This design was run with modified .lib files in place of the original ASAP7 PDK's. Gate delays, capacitances and power were changed (see the excerpt below), so these are not the results of the original ASAP7. The PDK's .lef, .gds and wire RC files are unchanged.

$ cat config.mk
export PLATFORM = asap7
export DESIGN_NAME = car_key_lock
export DESIGN_NICKNAME = d
export VERILOG_FILES = /design/src/rtl/car_key_pkg.sv /design/src/rtl/key_shift_rx.sv /design/src/rtl/car_key_lock.sv
export SDC_FILE = /design/constraint.sdc
export NUM_CORES = 1
export LEC_CHECK = 0
export ABC_CLOCK_PERIOD_IN_PS = 250
export BC_NLDM_LIB_FILES = /design/modified/asap7sc7p5t_AO_RVT_FF_nldm_211120.lib /design/modified/asap7sc7p5t_INVBUF_RVT_FF_nldm_220122.lib /design/modified/asap7sc7p5t_OA_RVT_FF_nldm_211120.lib /design/modified/asap7sc7p5t_SIMPLE_RVT_FF_nldm_211120.lib /design/modified/asap7sc7p5t_SEQ_RVT_FF_nldm_220123.lib
export BUFFER_PORTS_ARGS = -buffer_cell BUFx4_ASAP7_75t_R
export CAP_MARGIN = 10
export CORE_MARGIN = 1.2
export CORE_UTILIZATION = 57
export CORNER = BC
export DETAILED_ROUTE_END_ITERATION = 10
export GPL_ROUTABILITY_DRIVEN = 0
export PLACE_DENSITY = 0.85
export SLEW_MARGIN = 25
export SYNTH_ARGS = -nofsm -noshare
export SYNTH_HDL_FRONTEND = slang
export SYNTH_SLANG_ARGS = --single-unit
$ cat constraint.sdc
# times in ps, capacitances in fF
create_clock -name clk_2 -period 250 [get_ports clk_2]
set_clock_uncertainty 5 [all_clocks]
set_input_delay 0 -clock clk_2 [delete_from_list [all_inputs] [get_ports clk_2]]
set_output_delay 0 -clock clk_2 [all_outputs]
set_load 3 [all_outputs]
$ cat src/rtl/car_key_pkg.sv
// Shared state encoding and default configuration for the serial car-key lock.
package car_key_pkg;

  typedef enum logic [2:0] {
    IDLE     = 3'd0,
    RECV     = 3'd1,
    CHECK    = 3'd2,
    UNLOCKED = 3'd3,
    LOCKOUT  = 3'd4
  } state_t;

  localparam int unsigned NBITS_KEY_DEF      = 4;
  localparam logic [3:0]  KEY_VALUE_DEF      = 4'b1101;
  localparam bit          LSB_FIRST_DEF      = 1'b1;
  localparam int unsigned MAX_TRIES_DEF      = 3;
  localparam int unsigned LOCKOUT_CYCLES_DEF = 8;

  // Width able to hold values 0..n-1, never narrower than one bit.
  function automatic int unsigned idx_width(input int unsigned n);
    return (n > 1) ? $clog2(n) : 1;
  endfunction

endpackage

$ cat src/rtl/key_shift_rx.sv
// Serial key shift register with bit counter; flags the shift that completes a key.
module key_shift_rx #(
  parameter int unsigned NBITS_KEY = 4,
  parameter bit          LSB_FIRST = 1'b1
) (
  input  logic                 clk_2,
  input  logic                 reset,
  input  logic                 clear,
  input  logic                 shift,
  input  logic                 bit_in,
  output logic [NBITS_KEY-1:0] sr,
  output logic                 last_bit
);

  localparam int unsigned CW = $clog2(NBITS_KEY + 1);

  logic [NBITS_KEY-1:0] sr_q, sr_d;
  logic [CW-1:0]        cnt_q, cnt_d;

  always_comb begin
    sr_d  = sr_q;
    cnt_d = cnt_q;
    if (clear) begin
      sr_d  = '0;
      cnt_d = '0;
    end else if (shift) begin
      if (LSB_FIRST) begin
        sr_d = {bit_in, sr_q[NBITS_KEY-1:1]};
      end else begin
        sr_d = {sr_q[NBITS_KEY-2:0], bit_in};
      end
      cnt_d = cnt_q + 1'b1;
    end
  end

  always_ff @(posedge clk_2) begin
    if (reset) begin
      sr_q  <= '0;
      cnt_q <= '0;
    end else begin
      sr_q  <= sr_d;
      cnt_q <= cnt_d;
    end
  end

  assign sr       = sr_q;
  assign last_bit = shift && !clear && (cnt_q == CW'(NBITS_KEY - 1));

endmodule

$ cat src/rtl/car_key_lock.sv
// Serial car-key checker: receive, compare, unlock, and timed lockout after repeated failures.
module car_key_lock
  import car_key_pkg::*;
#(
  parameter int unsigned          NBITS_KEY      = NBITS_KEY_DEF,
  parameter logic [NBITS_KEY-1:0] KEY_VALUE      = NBITS_KEY'(KEY_VALUE_DEF),
  parameter bit                   LSB_FIRST      = LSB_FIRST_DEF,
  parameter int unsigned          MAX_TRIES      = MAX_TRIES_DEF,
  parameter int unsigned          LOCKOUT_CYCLES = LOCKOUT_CYCLES_DEF
) (
  input  logic                           clk_2,
  input  logic                           reset,
  input  logic                           bit_in,
  input  logic                           bit_valid,
  input  logic                           abort,
  input  logic                           lock,
  output logic                           unlocked,
  output logic                           locked_out,
  output logic                           busy,
  output logic [$clog2(MAX_TRIES+1)-1:0] fail_count
);

  localparam int unsigned FW = $clog2(MAX_TRIES + 1);
  localparam int unsigned TW = idx_width(LOCKOUT_CYCLES);

  state_t          state_q, state_d;
  logic [FW-1:0]   fail_q, fail_d;
  logic [TW-1:0]   timer_q, timer_d;

  logic                 rx_shift;
  logic                 rx_clear;
  logic                 rx_last;
  logic [NBITS_KEY-1:0] rx_sr;

  key_shift_rx #(
    .NBITS_KEY (NBITS_KEY),
    .LSB_FIRST (LSB_FIRST)
  ) u_rx (
    .clk_2    (clk_2),
    .reset    (reset),
    .clear    (rx_clear),
    .shift    (rx_shift),
    .bit_in   (bit_in),
    .sr       (rx_sr),
    .last_bit (rx_last)
  );

  // Shift/clear are decoded apart from the next-state logic so that
  // last_bit (a function of shift) feeds the FSM without a feedback loop.
  always_comb begin
    rx_shift = 1'b0;
    rx_clear = 1'b0;
    unique case (state_q)
      IDLE:    rx_shift = bit_valid;
      RECV: begin
        rx_clear = abort;
        rx_shift = bit_valid && !abort;
      end
      CHECK:   rx_clear = 1'b1;
      default: ;
    endcase
  end

  always_comb begin
    state_d = state_q;
    fail_d  = fail_q;
    timer_d = timer_q;
    unique case (state_q)
      IDLE: begin
        if (bit_valid) state_d = RECV;
      end
      RECV: begin
        if (abort)        state_d = IDLE;
        else if (rx_last) state_d = CHECK;
      end
      CHECK: begin
        if (rx_sr == KEY_VALUE) begin
          state_d = UNLOCKED;
          fail_d  = '0;
        end else if (fail_q == FW'(MAX_TRIES - 1)) begin
          state_d = LOCKOUT;
          fail_d  = FW'(MAX_TRIES);
          timer_d = TW'(LOCKOUT_CYCLES - 1);
        end else begin
          state_d = IDLE;
          fail_d  = fail_q + 1'b1;
        end
      end
      UNLOCKED: begin
        if (lock) state_d = IDLE;
      end
      LOCKOUT: begin
        if (timer_q == '0) begin
          state_d = IDLE;
          fail_d  = '0;
        end else begin
          timer_d = timer_q - 1'b1;
        end
      end
      default: state_d = IDLE;
    endcase
  end

  always_ff @(posedge clk_2) begin
    if (reset) begin
      state_q <= IDLE;
      fail_q  <= '0;
      timer_q <= '0;
    end else begin
      state_q <= state_d;
      fail_q  <= fail_d;
      timer_q <= timer_d;
    end
  end

  assign unlocked   = (state_q == UNLOCKED);
  assign locked_out = (state_q == LOCKOUT);
  assign busy       = (state_q == RECV) || (state_q == CHECK);
  assign fail_count = fail_q;

endmodule

$ cat asap7_excerpts/config.mk
# From asap7/config.mk (excerpt)
# A value set with ?= is a default, which the design's own settings replace.
export DONT_USE_CELLS          = *x1p*_ASAP7* *xp*_ASAP7*
export DONT_USE_CELLS          += SDF* ICG*
export MIN_ROUTING_LAYER       ?= M2
export MIN_CLK_ROUTING_LAYER   ?= M4
export MAX_ROUTING_LAYER       ?= M7
$ cat asap7_excerpts/tech.lef
# From asap7/lef/asap7_tech_1x_201209.lef (excerpt)
LAYER M2
  TYPE ROUTING ;
  DIRECTION HORIZONTAL ;
  WIDTH 0.018 ;
  PITCH 0.045 0.036 ;
END M2
LAYER M3
  TYPE ROUTING ;
  DIRECTION VERTICAL ;
  PITCH 0.036 ;
  WIDTH 0.018 ;
END M3
LAYER M4
  TYPE ROUTING ;
  DIRECTION HORIZONTAL ;
  PITCH 0.048 ;
  WIDTH 0.024 ;
END M4
LAYER M5
  TYPE ROUTING ;
  DIRECTION VERTICAL ;
  PITCH 0.048 ;
  WIDTH 0.024 ;
END M5
LAYER M6
  TYPE ROUTING ;
  DIRECTION HORIZONTAL ;
  PITCH 0.064 ;
  WIDTH 0.032 ;
END M6
LAYER M7
  TYPE ROUTING ;
  DIRECTION VERTICAL ;
  PITCH 0.064 ;
  WIDTH 0.032 ;
  TYPE ROUTING ;
  DIRECTION VERTICAL ;
END M7
# From asap7/lef/asap7sc7p5t_28_R_1x_220121a.lef (excerpt)
SITE asap7sc7p5t
  CLASS CORE ;
  SIZE 0.054 BY 0.270 ;
END asap7sc7p5t
$ cat asap7_excerpts/setRC.tcl
# From asap7/setRC.tcl (excerpt)
# Resistance in kohm and capacitance in fF, per um of wire. Final timing uses extracted values instead.
set_layer_rc -layer M2 -resistance 4.62311E-02 -capacitance 1.84542E-01
set_layer_rc -layer M3 -resistance 3.63251E-02 -capacitance 1.53955E-01
set_layer_rc -layer M4 -resistance 2.03083E-02 -capacitance 1.89434E-01
set_layer_rc -layer M5 -resistance 1.93005E-02 -capacitance 1.71593E-01
set_layer_rc -layer M6 -resistance 1.18619E-02 -capacitance 1.76146E-01
set_layer_rc -layer M7 -resistance 1.25311E-02 -capacitance 1.47030E-01
set_wire_rc -signal -resistance 3.23151E-02 -capacitance 1.73323E-01
set_wire_rc -clock -resistance 5.13971E-02 -capacitance 1.44549E-01
$ cat asap7_excerpts/modified/cells.lib
/* modified .lib (not the original values) */
/* An excerpt, not the whole library; the values are the modified ones that the flow read. Cells:
   for some kinds of gate, the type with the most total area after synthesis (run 1). Some cells of
   the worst setup path after synthesis (run 1) are included. Delay tables are given for some arcs
   of that path, cut to the rows and columns near its slews and loads. Where several tables fit an
   arc's edges, the slowest sets its delay; tables that set no delay on this path are left out. The
   other tables are samples, cut to their first index points. All files have the units and
   conditions of the first. Everything else is left out. */
/* /design/modified/asap7sc7p5t_AO_RVT_FF_nldm_211120.lib (modified) */
library (asap7sc7p5t_AO_RVT_FF_nldm_211120) {
  delay_model : table_lookup;
  capacitive_load_unit (1,ff);
  leakage_power_unit : "1pW";
  time_unit : "1ps";
  voltage_unit : "1V";
  nom_voltage : 0.77;
  lu_table_template (delay_template_7x7_x1) {
    variable_1 : input_net_transition;
    variable_2 : total_output_net_capacitance;
  }
  cell (AO211x2_ASAP7_75t_R) {
    area : 0.23328;
    pin (Y) {
      direction : output;
      function : "(A1 * A2) + (B) + (C)";
      timing () {
        related_pin : "A1";
        timing_sense : positive_unate;
        timing_type : combinational;
        cell_rise (delay_template_7x7_x1) {
          index_1 ("20, 40, 80");
          index_2 ("2.88, 5.76, 11.52");
          values ( \
            "26.5219, 30.91, 38.7167", \
            "31.4904, 35.9139, 43.7447", \
            "38.6879, 43.1201, 51.0084" \
          );
        }
      }
    }
    pin (A1) {
      direction : input;
      capacitance : 0.939098;
      rise_capacitance : 0.924461;
      fall_capacitance : 0.939098;
    }
    pin (A2) {
      direction : input;
      capacitance : 0.889883;
      rise_capacitance : 0.881431;
      fall_capacitance : 0.889883;
    }
    pin (B) {
      direction : input;
      capacitance : 0.849557;
      rise_capacitance : 0.83516;
      fall_capacitance : 0.849557;
    }
    pin (C) {
      direction : input;
      capacitance : 0.887421;
      rise_capacitance : 0.887421;
      fall_capacitance : 0.885533;
    }
  }
  cell (AOI21x1_ASAP7_75t_R) {
    area : 0.11664;
    leakage_power () {
      value : 159.161;
    }
    pin (Y) {
      direction : output;
      function : "(!A1 * !B) + (!A2 * !B)";
    }
    pin (A1) {
      direction : input;
      capacitance : 1.1654;
      rise_capacitance : 1.14988;
      fall_capacitance : 1.1654;
    }
    pin (A2) {
      direction : input;
      capacitance : 1.02438;
      rise_capacitance : 1.02351;
      fall_capacitance : 1.02438;
    }
    pin (B) {
      direction : input;
      capacitance : 1.16712;
      rise_capacitance : 1.16712;
      fall_capacitance : 1.16478;
    }
  }
}
/* /design/modified/asap7sc7p5t_INVBUF_RVT_FF_nldm_220122.lib (modified) */
library (asap7sc7p5t_INVBUF_RVT_FF_nldm_211120) {
  lu_table_template (delay_template_7x7_x1) {
    variable_1 : input_net_transition;
    variable_2 : total_output_net_capacitance;
  }
  cell (BUFx6f_ASAP7_75t_R) {
    area : 0.1458;
    leakage_power () {
      value : 472.283;
    }
    pin (Y) {
      direction : output;
      function : "A";
      timing () {
        related_pin : "A";
        timing_sense : positive_unate;
        timing_type : combinational;
        cell_rise (delay_template_7x7_x1) {
          index_1 ("5, 10");
          index_2 ("2.88, 5.76");
          values ( \
            "9.16727, 10.5602", \
            "10.4593, 11.8451" \
          );
        }
      }
    }
    pin (A) {
      direction : input;
      capacitance : 1.38649;
      rise_capacitance : 1.38649;
      fall_capacitance : 1.3828;
    }
  }
  cell (INVx1_ASAP7_75t_R) {
    area : 0.04374;
    leakage_power () {
      value : 33.2685;
    }
    pin (Y) {
      direction : output;
      function : "!A";
    }
    pin (A) {
      direction : input;
      capacitance : 0.676879;
      rise_capacitance : 0.676841;
      fall_capacitance : 0.676879;
    }
  }
  cell (INVx6_ASAP7_75t_R) {
    area : 0.11664;
    pin (Y) {
      direction : output;
      function : "!A";
      timing () {
        related_pin : "A";
        timing_sense : negative_unate;
        timing_type : combinational;
        cell_rise (delay_template_7x7_x1) {
          index_1 ("20, 40, 80, 160");
          index_2 ("5.76, 11.52");
          values ( \
            "13.9935, 19.2964", \
            "18.5258, 25.612", \
            "24.8147, 34.3275", \
            "33.9447, 46.4495" \
          );
        }
      }
    }
    pin (A) {
      direction : input;
      capacitance : 3.82786;
      rise_capacitance : 3.82786;
      fall_capacitance : 3.82561;
    }
  }
}
/* /design/modified/asap7sc7p5t_OA_RVT_FF_nldm_211120.lib (modified) */
library (asap7sc7p5t_OA_RVT_FF_nldm_211120) {
  lu_table_template (delay_template_7x7_x1) {
    variable_1 : input_net_transition;
    variable_2 : total_output_net_capacitance;
  }
  cell (OA211x2_ASAP7_75t_R) {
    area : 0.11664;
    leakage_power () {
      value : 219.74;
    }
    pin (Y) {
      direction : output;
      function : "(A1 * B * C) + (A2 * B * C)";
      timing () {
        related_pin : "A1";
        timing_sense : positive_unate;
        timing_type : combinational;
        cell_rise (delay_template_7x7_x1) {
          index_1 ("5, 10");
          index_2 ("1.44, 2.88");
          values ( \
            "17.2295, 19.7967", \
            "18.493, 20.9751" \
          );
        }
      }
    }
    pin (A1) {
      direction : input;
      capacitance : 0.476226;
      rise_capacitance : 0.472242;
      fall_capacitance : 0.476226;
    }
    pin (A2) {
      direction : input;
      capacitance : 0.501969;
      rise_capacitance : 0.501659;
      fall_capacitance : 0.501969;
    }
    pin (B) {
      direction : input;
      capacitance : 0.384575;
      rise_capacitance : 0.384575;
      fall_capacitance : 0.378656;
    }
    pin (C) {
      direction : input;
      capacitance : 0.39359;
      rise_capacitance : 0.39359;
      fall_capacitance : 0.386445;
    }
  }
}
/* /design/modified/asap7sc7p5t_SIMPLE_RVT_FF_nldm_211120.lib (modified) */
library (asap7sc7p5t_SIMPLE_RVT_FF_nldm_250407) {
  lu_table_template (delay_template_7x7) {
    variable_1 : input_net_transition;
    variable_2 : total_output_net_capacitance;
  }
  power_lut_template (power_template_7x7) {
    variable_1 : input_transition_time;
    variable_2 : total_output_net_capacitance;
  }
  cell (AND2x4_ASAP7_75t_R) {
    area : 0.1458;
    pin (Y) {
      direction : output;
      function : "(A * B)";
      timing () {
        related_pin : "B";
        timing_sense : positive_unate;
        timing_type : combinational;
        cell_rise (delay_template_7x7) {
          index_1 ("5, 10, 20, 40");
          index_2 ("2.88, 5.76");
          values ( \
            "11.9418, 14.0634", \
            "13.1804, 15.2986", \
            "15.3718, 17.5026", \
            "18.2203, 20.3808" \
          );
        }
      }
    }
    pin (A) {
      direction : input;
      capacitance : 1.16214;
      rise_capacitance : 1.16214;
      fall_capacitance : 1.13885;
    }
    pin (B) {
      direction : input;
      capacitance : 1.11992;
      rise_capacitance : 1.11793;
      fall_capacitance : 1.11992;
    }
  }
  cell (AND3x1_ASAP7_75t_R) {
    area : 0.08748;
    cell_leakage_power : 103.172;
    leakage_power () {
      value : 103.172;
    }
    pin (Y) {
      direction : output;
      function : "(A * B * C)";
      internal_power () {
        related_pin : "C";
        rise_power (power_template_7x7) {
          index_1 ("5, 10");
          index_2 ("0.72, 1.44");
          values ( \
            "0.611991, 0.628611", \
            "0.593945, 0.610386" \
          );
        }
      }
    }
    pin (A) {
      direction : input;
      capacitance : 0.672922;
      rise_capacitance : 0.671995;
      fall_capacitance : 0.672922;
    }
    pin (B) {
      direction : input;
      capacitance : 0.63082;
      rise_capacitance : 0.63082;
      fall_capacitance : 0.619314;
    }
    pin (C) {
      direction : input;
      capacitance : 0.66478;
      rise_capacitance : 0.66478;
      fall_capacitance : 0.652482;
    }
  }
  cell (NAND2x1_ASAP7_75t_R) {
    area : 0.08748;
    cell_leakage_power : 132.171;
    leakage_power () {
      value : 132.171;
    }
    pin (Y) {
      direction : output;
      function : "(!A) + (!B)";
      timing () {
        related_pin : "A";
        timing_sense : negative_unate;
        timing_type : combinational;
        cell_rise (delay_template_7x7) {
          index_1 ("5, 10");
          index_2 ("0.72, 1.44");
          values ( \
            "7.98759, 10.0499", \
            "9.6758, 11.7504" \
          );
        }
      }
      internal_power () {
        related_pin : "B";
        rise_power (power_template_7x7) {
          index_1 ("5, 10");
          index_2 ("0.72, 1.44");
          values ( \
            "0.305611, 0.334131", \
            "0.278735, 0.303479" \
          );
        }
      }
    }
    pin (A) {
      direction : input;
      capacitance : 0.927923;
      rise_capacitance : 0.927923;
      fall_capacitance : 0.898967;
    }
    pin (B) {
      direction : input;
      capacitance : 0.929273;
      rise_capacitance : 0.927888;
      fall_capacitance : 0.929273;
    }
  }
  cell (NOR2x1_ASAP7_75t_R) {
    area : 0.08748;
    cell_leakage_power : 77.5252;
    leakage_power () {
      value : 77.5252;
    }
    pin (Y) {
      direction : output;
      function : "(!A * !B)";
      timing () {
        related_pin : "A";
        timing_sense : negative_unate;
        timing_type : combinational;
        cell_rise (delay_template_7x7) {
          index_1 ("5, 10");
          index_2 ("0.72, 1.44, 2.88");
          values ( \
            "5.4229, 6.93272, 9.88574", \
            "6.39697, 7.95498, 10.9228" \
          );
        }
      }
    }
    pin (A) {
      direction : input;
      capacitance : 1.15481;
      rise_capacitance : 1.11592;
      fall_capacitance : 1.15481;
    }
    pin (B) {
      direction : input;
      capacitance : 1.17044;
      rise_capacitance : 1.17044;
      fall_capacitance : 1.16836;
    }
  }
  cell (OR3x1_ASAP7_75t_R) {
    area : 0.08748;
    cell_leakage_power : 78.6312;
    leakage_power () {
      value : 78.6312;
    }
    pin (Y) {
      direction : output;
      function : "(A) + (B) + (C)";
    }
    pin (A) {
      direction : input;
      capacitance : 0.607936;
      rise_capacitance : 0.607936;
      fall_capacitance : 0.606794;
    }
    pin (B) {
      direction : input;
      capacitance : 0.570264;
      rise_capacitance : 0.559358;
      fall_capacitance : 0.570264;
    }
    pin (C) {
      direction : input;
      capacitance : 0.601029;
      rise_capacitance : 0.588842;
      fall_capacitance : 0.601029;
    }
  }
  cell (OR3x2_ASAP7_75t_R) {
    area : 0.10206;
    pin (Y) {
      direction : output;
      function : "(A) + (B) + (C)";
      timing () {
        related_pin : "C";
        timing_sense : positive_unate;
        timing_type : combinational;
        cell_rise (delay_template_7x7) {
          index_1 ("20, 40, 80");
          index_2 ("1.44, 2.88");
          values ( \
            "13.2689, 15.0534", \
            "16.2059, 18.0239", \
            "19.9437, 21.8324" \
          );
        }
      }
    }
    pin (A) {
      direction : input;
      capacitance : 0.608751;
      rise_capacitance : 0.608751;
      fall_capacitance : 0.607788;
    }
    pin (B) {
      direction : input;
      capacitance : 0.570215;
      rise_capacitance : 0.559202;
      fall_capacitance : 0.570215;
    }
    pin (C) {
      direction : input;
      capacitance : 0.598369;
      rise_capacitance : 0.586242;
      fall_capacitance : 0.598369;
    }
  }
  cell (XOR2x1_ASAP7_75t_R) {
    area : 0.17496;
    cell_leakage_power : 210.334;
    leakage_power () {
      value : 210.334;
    }
    pin (Y) {
      direction : output;
      function : "(A * !B) + (!A * B)";
      timing () {
        related_pin : "B";
        timing_sense : positive_unate;
        timing_type : combinational;
        when : "!A";
        cell_rise (delay_template_7x7) {
          index_1 ("5, 10");
          index_2 ("0.72, 1.44");
          values ( \
            "13.9422, 15.9106", \
            "15.2236, 17.2086" \
          );
        }
      }
    }
    pin (A) {
      direction : input;
      capacitance : 1.98953;
      rise_capacitance : 1.98953;
      fall_capacitance : 1.97461;
    }
    pin (B) {
      direction : input;
      capacitance : 1.9854;
      rise_capacitance : 1.9854;
      fall_capacitance : 1.91356;
    }
  }
}
/* /design/modified/asap7sc7p5t_SEQ_RVT_FF_nldm_220123.lib (modified) */
library (asap7sc7p5t_SEQ_RVT_FF_nldm_220123) {
  lu_table_template (delay_template_7x7) {
    variable_1 : input_net_transition;
    variable_2 : total_output_net_capacitance;
  }
  power_lut_template (passive_power_template_7x1) {
    variable_1 : input_transition_time;
  }
  cell (DFFHQNx1_ASAP7_75t_R) {
    area : 0.2916;
    leakage_power () {
      value : 292.354;
    }
    pin (QN) {
      direction : output;
      function : "IQN";
      timing () {
        related_pin : "CLK";
        timing_sense : non_unate;
        timing_type : rising_edge;
        cell_fall (delay_template_7x7) {
          index_1 ("5, 10");
          index_2 ("5.76, 11.52, 23.04");
          values ( \
            "65.5532, 84.764, 120.199", \
            "67.5402, 86.732, 122.188" \
          );
        }
      }
    }
    pin (CLK) {
      direction : input;
      capacitance : 0.579431;
      rise_capacitance : 0.574368;
      fall_capacitance : 0.579431;
      internal_power () {
        when : "(!D * !QN)";
        fall_power (passive_power_template_7x1) {
          index_1 ("5, 10");
          values ( \
            "0.861327, 0.854374" \
          );
        }
      }
    }
    pin (D) {
      direction : input;
      capacitance : 0.689698;
      rise_capacitance : 0.689698;
      fall_capacitance : 0.687374;
    }
    ff (IQN,IQNN) {
      clocked_on : "CLK";
      next_state : "!D";
    }
  }
}
The following results are with the modified .lib, not the original.
; ---- Word-level counts from Yosys, hierarchy flattened
; Cells that the tools add are included.
[word_totals]
register_bits = 15
in_bits = 6
elab_cells = 53
[classes]
n_addsub = 3
eq_ne = 14
muxes = 18
n_reduce_logical = 13
[ops]
columns = operator, count
row1 = $mux 3, 10
row2 = $pmux 3 s5, 1
row3 = $ne 2x2->1 const B, 5
row4 = $eq 3x2->1 const B, 3
row5 = $reduce_and 4->1, 2
row6 = $logic_not 3->1, 2
row7 = $mux 2, 3
row8 = $pmux 3 s2, 1
row9 = $eq 4x4->1 const B, 1
row10 = $pmux 1 s2, 2
row11 = $pmux 2 s2, 1
row12 = $add 3x1->3 const B, 1
row13 = $eq 3x1->1 const B, 1
row14 = $eq 3x3->1 const B, 1
row15 = $logic_and 1x1->1, 3
row16 = $ne 3x3->1 const B, 1
row17 = $sub 3x1->3 const B, 1
row18 = $add 2x1->2 const B, 1
row19 = $eq 2x2->1 const B, 1
row20 = $logic_not 1->1, 2
row21 = $ne 2x1->1 const B, 1
row22 = $reduce_and 2->1, 1
row23 = $reduce_bool 2->1, 1
row24 = $reduce_or 2->1, 1
row25 = $logic_or 1x1->1, 1

; ---- Logic depth before layout (Yosys ltp)
; Gate-level depths: netlist (run 1).
[depth]
ltp_word = 8
mapped_depth = 6
depth_no_buf = 5

; ---- By module
; A second synthesis (run 1) with hierarchy kept.
[unflattened]
hier_cells = 105
area_unflattened_um2 = 13.005
[by_module_without_submodules]
columns = mod, n_inst, cells_each, area_per_inst_um2, seq_area_each_um2
row1 = car_key_lock, 1, 70, 8.471, 2.333
row2 = key_shift_rx, 1, 35, 4.534, 2.041

; ---- Least setup slack after synthesis (run 1)
; No wires, ideal clock.
[synth_timing]
path_type = reg-to-reg
startpoint = register state_q[0]
endpoint = register u_rx.cnt_q[2]
setup_time_ps = 19.3
arrival_time_ps = 171.1
required_time_ps = 225.7
setup_slack_ps = 54.6
path_stages_with_launch = 6
path_buffers = 0
path_cell_list = DFFHQNx1 -> INVx6 -> AO211x2 -> OR3x2 -> XOR2x1 -> AND2x4
[synth_via]
elab_chain_len = 3
[synth_lines]
columns = element, line_no
row1 = "start, declared", car_key_lock.sv:26  ; state_t state_q, state_d;
row2 = "start signal, assigned", car_key_lock.sv:110  ; state_q <= state_d;
row3 = $eq 3x2->1 or $eq 3x1->1 (tied branches), car_key_lock.sv:53  ; unique case (state_q)
row4 = $pmux 1 s2, car_key_lock.sv:53
row5 = $reduce_or 2->1 (no line), --
row6 = "end signal, assigned", key_shift_rx.sv:42  ; cnt_q <= cnt_d;
row7 = "end, declared", key_shift_rx.sv:18  ; logic [CW-1:0] cnt_q, cnt_d;
; Several ways; a longest one is shown, not always the timed one.
; A chain may end at the register's enable or synchronous reset.

; ---- Worst setup path after layout (run 1)
; Same ends and word-level chain as after synthesis.

; ---- The excerpt's cells in the synthesized netlist (run 1)
[synth_cell_usage]
columns = cell_type, count, area_um2
row1 = DFFHQNx1, 15, 4.374
row2 = AND3x1, 10, 0.875
row3 = NAND2x1, 7, 0.612
row4 = AOI21x1, 5, 0.583
row5 = OA211x2, 5, 0.583
row6 = INVx1, 10, 0.437
row7 = OR3x1, 4, 0.350
row8 = BUFx6f, 2, 0.292
row9 = NOR2x1, 3, 0.262
row10 = AO211x2, 1, 0.233
row11 = XOR2x1, 1, 0.175
row12 = AND2x4, 1, 0.146
row13 = INVx6, 1, 0.117
row14 = OR3x2, 1, 0.102
row15 = types not in the excerpt (16), 29, 3.310
row16 = all cells, 95, 12.451

; ---- Cell delays on the worst setup path before layout (run 1)
; No wires, ideal clock.
[synth_launch]
path_type = reg-to-reg
launch_clk_at_ps = 0.0
[synth_arcs]
columns = cell_type, arc, edges, input_transition_ps, load_fF, cell_delay_ps
row1 = DFFHQNx1, CLK -> QN, rise -> fall, 0.0, 8.36, 72.2
row2 = INVx6, A -> Y, fall -> rise, 65.2, 5.28, 21.8
row3 = AO211x2, A1 -> Y, rise -> rise, 26.8, 6.06, 33.0
row4 = OR3x2, C -> Y, rise -> rise, 22.0, 2.62, 15.0
row5 = XOR2x1, B -> Y, rise -> rise, 8.6, 1.12, 16.0
row6 = AND2x4, B -> Y, rise -> rise, 16.9, 0.69, 13.1
[synth_capture]
arrival_time_ps = 171.1
required_time_ps = 225.7
setup_slack_ps = 54.6

The following results are with the modified .lib, not the original.
==> results.toml, run 1 <==
[worst_setup_path]
ff2ff_path_depth = 5
cp_max_fo = 8
crit_path_max_incr_delay_ps = 82
crit_slowest_cell = "DFFHQNx1"
required_ps = 266
arrival_ps = 217
regToRegEndpoint = "u_rx.cnt_q[2]$_SDFFE_PP0P_"
critPathKind = "register to register"
crit_start = "state_q[0]$_SDFFE_PP0P_"
rrSetupSlack_ps = 49
crit_end = "u_rx.cnt_q[2]$_SDFFE_PP0P_"
crit_chain = "INVx6, AO211x2, OR3x2, XOR2x1, AND2x4"
critPathLaunchType = "register"
timing.rr.start = "state_q[0]$_SDFFE_PP0P_"
end_kind = "register"

[clock_tree]
clockBufferDepth = 2
cts_tree = "done"
cts_resized = 0
cts_root_buf = "BUFx2"
cts_htree_levels = 1
clk_pin_slew_ps = 21
clk_latency_ps = 28
cts_setup_buffers = 0
cts_sinks = 15
hold_buffers = 13
cts_buffers = 3

[floorplan]
pin_count = 11
rows = 16
initial_core_util = 0.628
die_area_sq_um = 50.0
die_w_um = 7.07
coreArea_sq_um = 19.8
fp.dieH_um = 7.07

[logic_synthesis]
yosys_most_used_dff = "DFFHQNx1"
synth_seq_cells = 15
synthTopCellsByCount = "DFFHQNx1 (15), AND3x1 (10), INVx1 (10), NAND2x1 (7)"
synth_cell_types = 30
syn_inst = 95
synth_most_common_cell = "DFFHQNx1"
yosys.area.top_type_share = 0.351
synth_warnings = 1
synth.net_count = 101
synthArstFlopShare = 0
syn_avg_cell_area_sq_um = 0.131
yosysSeqAreaShare = 0.351
synth_top_area_cell = "DFFHQNx1"
synth_area_sq_um = 12.5
ys_top_cells_by_area = "DFFHQNx1 (35%), AND3x1 (7.0%), NAND2x1 (4.9%)"

[sta]
hold_viol_final = 0
setup_viol = 0
slew_headroom = 0.741
whs_ps = 4.07
tightest_slew_ps = 83.0
fin_crit_sh = 0.806
finalCriticalPeriod_ps = 201
fmax_mhz = 4970
rsz0062_at_grt = "no"
final-max-slew-violation-count = 0
setup_tns_ps = 0

[placement]
port_buffers = 10
dpl.hpwl_um = 150
dp_cells = 135

[global_route]
track_usage = 0.0589
grt_overflow = 0
grt_first_pass_wirelength_um = 371
grt_max_degree = 11
grt_pass1_vias = 909

[layout]
final-instance-count-excl-fill = 152
fill_cells = 93
drive_above_1_share = 0.425
nets = 127
area_delta_synth_final_pct = 26.3
n_antenna_cell = 0

[route]
drt-pass1-iter-count = 3
drc = 0
wl_m3_um = 104
wl_um = 212
wl_m2_um = 85
avgViaCountPerCell = 6.05
ant_nets = 0
m4WireLength_um = 16
wl_per_cell_um = 1.39
drt_iter0_markers = 38
routed-via-count = 919

[power_and_ir_drop]
power.density_nw_per_um2 = 19300
irDropWorstVdd_uv = 10300
p_leak_uw = 0.0178

[worst_hold_path]
hold_path.class = "input pin to register"

[outcome]
outcome = "completed"

[run]
cap_violations = 0
==> where the power goes <==
group / leakage (uW) / internal (uW) / switching (uW)
registers: 0.00476 / 116 / 6.27
clock network: 0.00106 / 84.6 / 37.3
logic: 0.0120 / 37.9 / 21.5
==> layout make-up <==
type | instances | area [sq um] | area share
flip-flops and latches | 15 | 4.37 | 0.278
inverters | 13 | 0.714 | 0.0454
well taps | 32 | 0.933 | 0.0593
clock buffers | 4 | 0.656 | 0.0417
repair buffers | 24 | 2.06 | 0.131
multi-input cells | 64 | 7.00 | 0.445
==> per-layer routing <==
metal	track usage	share of wire
M5	0.0205	0.028
M2	0.124	0.40
M7	0	0
M6	0	0
M3	0.114	0.49
M4	0.0292	0.075
==> cell families after synthesis <==
| kind of cell | count (synthesis) | share of synthesized area |
|---|---|---|
| XOR/XNOR | 3 | 0.0398 |
| AO/OA/AOI/OAI | 25 | 0.240 |
| flip-flops | 15 | 0.351 |
| buffers and inverters | 16 | 0.0867 |
| AND/OR/NAND/NOR | 36 | 0.282 |
==> sequential cells by signal, indices dropped and copies added, names as in the netlist <==
| signal | cells |
|---|---|
| u_rx.sr | 4 |
| fail_count | 2 |
| state_q | 3 |
| timer_q | 3 |
| u_rx.cnt_q | 3 |
==> metrics by stage <==
step	util	area, sq um	setup WS, ps	total power, uW
after CTS	0.793	15.7	50.4	303
after global routing	0.793	15.7	43.5	309
final	0.793	15.7	48.6	303
after global placement	0.713	14.1	50.1	178
after floorplan	-	12.5	54.6	170
after detailed placement	0.713	14.1	46.8	179
==> critical path, delay by kind of cell (launching register included) <==
family	cells	cell delay, ps
buffers and inverters	1	24
and+or+nand+nor	2	29
AOI/OAI and AO/OA	1	35
xor gates and xnor gates	1	16
DFF	1	82
==> placed cells by master (no fill, tap or decap) <==
cell / count
AND2x2: 4
AND2x4: 1
AND3x1: 10
AND4x1: 1
AO211x2: 1
AO21x1: 5
AO22x1: 1
AOI211x1: 2
AOI21x1: 5
BUFx2: 16
BUFx24: 1
BUFx3: 1
BUFx4: 10
DFFHQNx1: 15
INVx1: 10
INVx2: 1
INVx5: 1
INVx6: 1
NAND2x1: 7
NAND3x2: 1
NOR2x1: 3
OA211x2: 5
OA21x2: 4
OAI21x1: 1
OAI22x1: 1
OR3x1: 4
OR3x2: 1
OR4x1: 3
OR4x2: 1
XNOR2x2: 1
XOR2x1: 1
XOR2x2: 1
==> how the worst min path moves through the flow <==
stage,depth (start not counted),end,startpoint
after detailed placement,2,state_q[2]$_SDFFE_PP0P_,reset
after floorplan,2,state_q[1]$_SDFFE_PP0P_,lock
final,5,state_q[2]$_SDFFE_PP0P_,reset
after global placement,2,state_q[2]$_SDFFE_PP0P_,reset
after CTS,5,state_q[2]$_SDFFE_PP0P_,reset
after global routing,5,state_q[2]$_SDFFE_PP0P_,reset
(Power assumes the default switching activity.)
==> run 2, diff against run 1 <==
--- a/config.mk
+++ b/config.mk
@@ -5,7 +5,7 @@
 export SDC_FILE = /design/constraint.sdc
 export NUM_CORES = 1
 export LEC_CHECK = 0
-export ABC_CLOCK_PERIOD_IN_PS = 250
+export ABC_CLOCK_PERIOD_IN_PS = 190
 export BC_NLDM_LIB_FILES = /design/modified/asap7sc7p5t_AO_RVT_FF_nldm_211120.lib /design/modified/asap7sc7p5t_INVBUF_RVT_FF_nldm_220122.lib /design/modified/asap7sc7p5t_OA_RVT_FF_nldm_211120.lib /design/modified/asap7sc7p5t_SIMPLE_RVT_FF_nldm_211120.lib /design/modified/asap7sc7p5t_SEQ_RVT_FF_nldm_220123.lib
 export BUFFER_PORTS_ARGS = -buffer_cell BUFx4_ASAP7_75t_R
 export CAP_MARGIN = 10
==> constraint.sdc (replaced) <==
# times in ps, capacitances in fF
create_clock -name clk_2 -period 190 [get_ports clk_2]
set_clock_uncertainty 5 [all_clocks]
set_input_delay 0 -clock clk_2 [delete_from_list [all_inputs] [get_ports clk_2]]
set_output_delay 0 -clock clk_2 [all_outputs]
set_load 3 [all_outputs]
The following results are with the modified .lib, not the original.
==> run 2 against run 1 <==
  * Sequential share of layout area is 0.46 points higher
  * Cell count is 0.66% higher
  * Global-route usage is 0.33 points lower
  * Largest power group unchanged
==> results.toml, run 2 (same netlist as run 1, synthesis figures left out) <==
[clock_tree]
clockBufferDepth = 2
cts_htree_levels = 1
clk_pin_slew_ps = 17
cts_root_buf = "BUFx2"
cts_tree = "done"
cts_buffers = 3
clk_latency_ps = 26
cts_sinks = 15

[power_and_ir_drop]
clockPowerShare = 0.240
comb_power_share = 0.254
power.density_nw_per_um2 = 20300
irDropWorstVdd_uv = 10200
p_leak_uw = 0.0177
seq_power_share = 0.506
netSwitchingFraction = 0.244
netSwitchingPower_uw = 77.0
p_int_uw = 238

[sta]
fmax_mhz = 5660
rsz0062_at_grt = "no"
fin_crit_sh = 0.931
whs_ps = 1.37
setup_viol = 0
hold_viol_final = 0
setup_ws_ps = 13.2
setup_tns_ps = 0
tightest_slew_ps = 41.4
finalCriticalPeriod_ps = 177
final-max-slew-violation-count = 0
slew_headroom = 0.871

[worst_hold_path]
hold_path.class = "input pin to register"

[run]
cap_violations = 0

[floorplan]
fp.dieH_um = 7.07
initial_core_util = 0.628
rows = 16
die_area_sq_um = 50.0
die_w_um = 7.07
coreArea_sq_um = 19.8
pin_count = 11

[global_route]
use_m4 = 0.0167
grt_first_pass_wirelength_um = 359
use_m2 = 0.123
grt_max_degree = 9
use_m3 = 0.104
track_usage = 0.0556
grt_pass1_vias = 887
grt_overflow = 0
top_usage_layer = "M2"

[layout]
fill_cells = 99
final_cell_mix = "DFFHQNx1 (14), BUFx2 (13), INVx1 (10), AND3x1 (10), BUFx4 (10)"
n_antenna_cell = 0
nets = 128
largest_reg_flops = 4
area_delta_synth_final_pct = 24.7
mostFrequentLayoutCell = "DFFHQNx1"
multi_input_area_sq_um = 7.00
ff_latch_area_sq_um = 4.39
drive_above_1_share = 0.438
fin_area_sq_um = 15.5

[worst_setup_path]
end_kind = "register"
required_ps = 205
cp_max_fo = 4
critPathKind = "register to register"
arrival_ps = 192
critPathLaunchType = "register"
rrSetupSlack_ps = 13

[outcome]
outcome = "completed"

[placement]
postPlaceCellArea_sq_um = 14.6
port_buffers = 10
pre_cts_ws_ps = 15.2
dpl.hpwl_um = 155

[route]
drt-pass1-iter-count = 2
routed-via-count = 922
drt_iter0_markers = 15
wl_per_cell_um = 1.34
avgViaCountPerCell = 6.03
wl_um = 205
ant_nets = 0
drc = 0
run 2: cell types whose count changed in the layout (fill, tap and decap cells not counted):
cell | previous run | this run
DFFHQNx2 | 0 | 1
DFFHQNx1 | 15 | 14
BUFx24 | 1 | 0
BUFx2 | 16 | 13
BUFx3 | 1 | 6
run 2: cell type report:
cell class | instances | share of cell area
clock buffers | 4 | 0.0188
inverters | 13 | 0.0460
multi-input cells | 64 | 0.451
flip-flops and latches | 15 | 0.283
well taps | 32 | 0.0601
repair buffers | 25 | 0.142
run 2: critical path: stages, from the launching register on:
cell and delay (ps):
DFFHQNx1 62, INVx1 26, OR4x1 26, OA21x2 12, OR3x1 17, AOI21x1 8, BUFx2 12
run 2: worst paths after layout:
| check | start | to | cells after the start |
|---|---|---|---|
| setup / recovery | state_q[2]$_SDFFE_PP0P_ | state_q[1]$_SDFFE_PP0P_ | 6 |
| hold / removal | lock | state_q[1]$_SDFFE_PP0P_ | 5 |
| setup reg to reg | state_q[2]$_SDFFE_PP0P_ | state_q[1]$_SDFFE_PP0P_ | 6 |
| hold reg to reg | timer_q[1]$_SDFFE_PP0P_ | timer_q[1]$_SDFFE_PP0P_ | 1 |
run 2: stage by stage:
stage	util	power, uW	std cells
floorplan	-	224	95
global placement	0.735	239	140
detailed placement	0.735	240	140
CTS	0.783	316	153
global route	0.783	323	153
finish	0.783	315	153
run 2: routing by layer:
metal  routed length [um]  part of all wire
M6                      0                 0
M3                     95              0.46
M5                      8             0.039
M4                     12             0.059
M7                      0                 0
M2                     89              0.43
run 2: power groups by stage:
stage                     Combinational [uW]  Clock [uW]  Sequential (uW)
final                                   80.1        75.5              159
after global placement                  75.0           0              164
after detailed placement                75.6           0              164
after CTS                               80.3        76.8              159
after global routing                    83.5        80.3              159
after floorplan                         58.8           0              165
run 2: repair_timing:
action / 4_1_cts / 5_1_grt
hold buffers: 9 / 0
setup buffers: 0 / 0
hold endpoints to repair: 12 / 0
resized for setup: 0 / 0
==> run 3, diff against run 2 <==
--- a/config.mk
+++ b/config.mk
@@ -10,11 +10,11 @@
 export BUFFER_PORTS_ARGS = -buffer_cell BUFx4_ASAP7_75t_R
 export CAP_MARGIN = 10
 export CORE_MARGIN = 1.2
-export CORE_UTILIZATION = 57
+export CORE_UTILIZATION = 55
 export CORNER = BC
 export DETAILED_ROUTE_END_ITERATION = 10
 export GPL_ROUTABILITY_DRIVEN = 0
-export PLACE_DENSITY = 0.85
+export PLACE_DENSITY = 0.82
 export SLEW_MARGIN = 25
 export SYNTH_ARGS = -nofsm -noshare
 export SYNTH_HDL_FRONTEND = slang
The following results are with the modified .lib, not the original.
==> run 3 against run 2 <==
  * Sequential power about the same
  * Total power down 0.78%
  * Sequential share of layout area up 0.21 points
  * Global-route usage fell by 0.26 points
  * First-iteration DRC count rose to 4.1 times the previous value
  * Worst hold slack worse by 0.39 ps
  * Worst setup slack got worse by 3.5 ps
  * Combinational power decreased by 2.9%
==> results.toml, run 3 (same netlist as run 1, synthesis figures left out) <==
[clock_tree]
cts_htree_levels = 1
clk_pin_slew_ps = 17
clk_latency_ps = 26
cts_sinks = 15
cts_root_buf = "BUFx2"
clockBufferDepth = 2
cts_resized = 0
cts_buffers = 3
cts_tree = "done"

[floorplan]
pin_count = 11
die_w_um = 7.16
initial_core_util = 0.577
die_area_sq_um = 51.2
coreArea_sq_um = 21.6
fp.dieH_um = 7.16
rows = 17

[worst_setup_path]
required_ps = 203
crit_path_max_incr_delay_ps = 75
crit_slowest_cell = "DFFHQNx2"
arrival_ps = 193
path_buf_inv = 1
crit_family = "flip-flops"
cp_max_fo = 7
critPathKind = "register to register"
critPathLaunchType = "register"
crit_chain = "INVx6, AO211x2, OR3x2, XOR2x1, AND2x4"
end_kind = "register"

[global_route]
grt_first_pass_wirelength_um = 344
grt_pass1_vias = 859
grt_overflow = 0
track_usage = 0.0530
grt_max_degree = 9

[layout]
final_cell_mix = "DFFHQNx1 (14), BUFx2 (13), INVx1 (10), AND3x1 (10), BUFx4 (10)"
fin_area_sq_um = 15.4
fill_cells = 118
nets = 126
ff_latch_area_sq_um = 4.39
area_delta_synth_final_pct = 23.8
n_antenna_cell = 0
multi_input_area_sq_um = 7.00
mostFrequentLayoutCell = "DFFHQNx1"
largest_reg_flops = 4
drive_above_1_share = 0.429

[route]
wl_per_cell_um = 1.29
wl_m3_um = 90
m4WireLength_um = 17
drt-pass1-iter-count = 2
wl_m2_um = 79
routed.top_layer = "M5"
ant_nets = 0
wl_um = 197
drt_iter0_markers = 61
routed-via-count = 895
drc = 0
avgViaCountPerCell = 5.85

[sta]
rsz0062_at_grt = "no"
hold_viol_final = 0
fmax_mhz = 5550
final-max-slew-violation-count = 0
setup_tns_ps = 0
finalCriticalPeriod_ps = 180
setup_viol = 0
fin_crit_sh = 0.949
slew_headroom = 0.832
tightest_slew_ps = 53.7

[placement]
port_buffers = 10
postPlaceCellArea_sq_um = 14.5
dpl.hpwl_um = 145

[worst_hold_path]
hold_path.class = "input pin to register"

[outcome]
outcome = "completed"

[run]
cap_violations = 0

[power_and_ir_drop]
irDropWorstVdd_uv = 7290
total_power_uw = 312
p_leak_uw = 0.0173
power.density_nw_per_um2 = 20300
run 3: timing repair:
item / CTS / global route
endpoints found under the hold margin: 12 / 0
setup buffers: 0 / 0
hold buffers: 9 / 0
run 3: area by class of cell:
class	count	area share
multi-input cells	64	0.454
flip-flops and latches	15	0.285
repair buffers	23	0.132
well taps	34	0.0643
inverters	13	0.0464
clock buffers	4	0.0189
run 3: metrics by stage:
| step | utilization | worst slack [ps] | std cells | hold slack (ps) |
|---|---|---|---|---|
| floorplan | - | 1.43 | 95 | -0.479 |
| global placement | 0.671 | 7.08 | 140 | 6.68 |
| detailed placement | 0.671 | 5.42 | 140 | 6.81 |
| CTS | 0.715 | 9.93 | 153 | 0.0144 |
| global route | 0.715 | 2.60 | 153 | 0.695 |
| finish | 0.715 | 9.66 | 153 | 0.984 |
run 3: path summary, 6_finish.rpt:
check                                from                    endpoint  slack (ps)  cells past startpoint
hold / removal                       lock     state_q[1]$_SDFFE_PP0P_           1                      5
hold reg to reg   timer_q[1]$_SDFFE_PP0P_     timer_q[1]$_SDFFE_PP0P_          51                      1
setup reg to reg  state_q[0]$_SDFFE_PP0P_  u_rx.cnt_q[2]$_SDFFE_PP0P_          10                      5
setup / recovery  state_q[0]$_SDFFE_PP0P_  u_rx.cnt_q[2]$_SDFFE_PP0P_          10                      5
run 3: where the power goes:
group | switching, uW | internal, uW | total [uW]
Clock | 40.1 | 34.5 | 74.6
Sequential | 7.00 | 153 | 160
Combinational | 28.6 | 49.2 | 77.8
run 3: routing by layer:
layer	vias to the layer above	GRT usage
M3	42	0.0984
M6	0	0
M5	0	0.0238
M4	9	0.0231
M7	-	0
M2	470	0.115
M1	374	-
run 3: worst min-delay path, stage by stage:
cell     delay, ps
BUFx2            8
BUFx4           13
BUFx2            9
OR4x1           11
AOI21x1          7
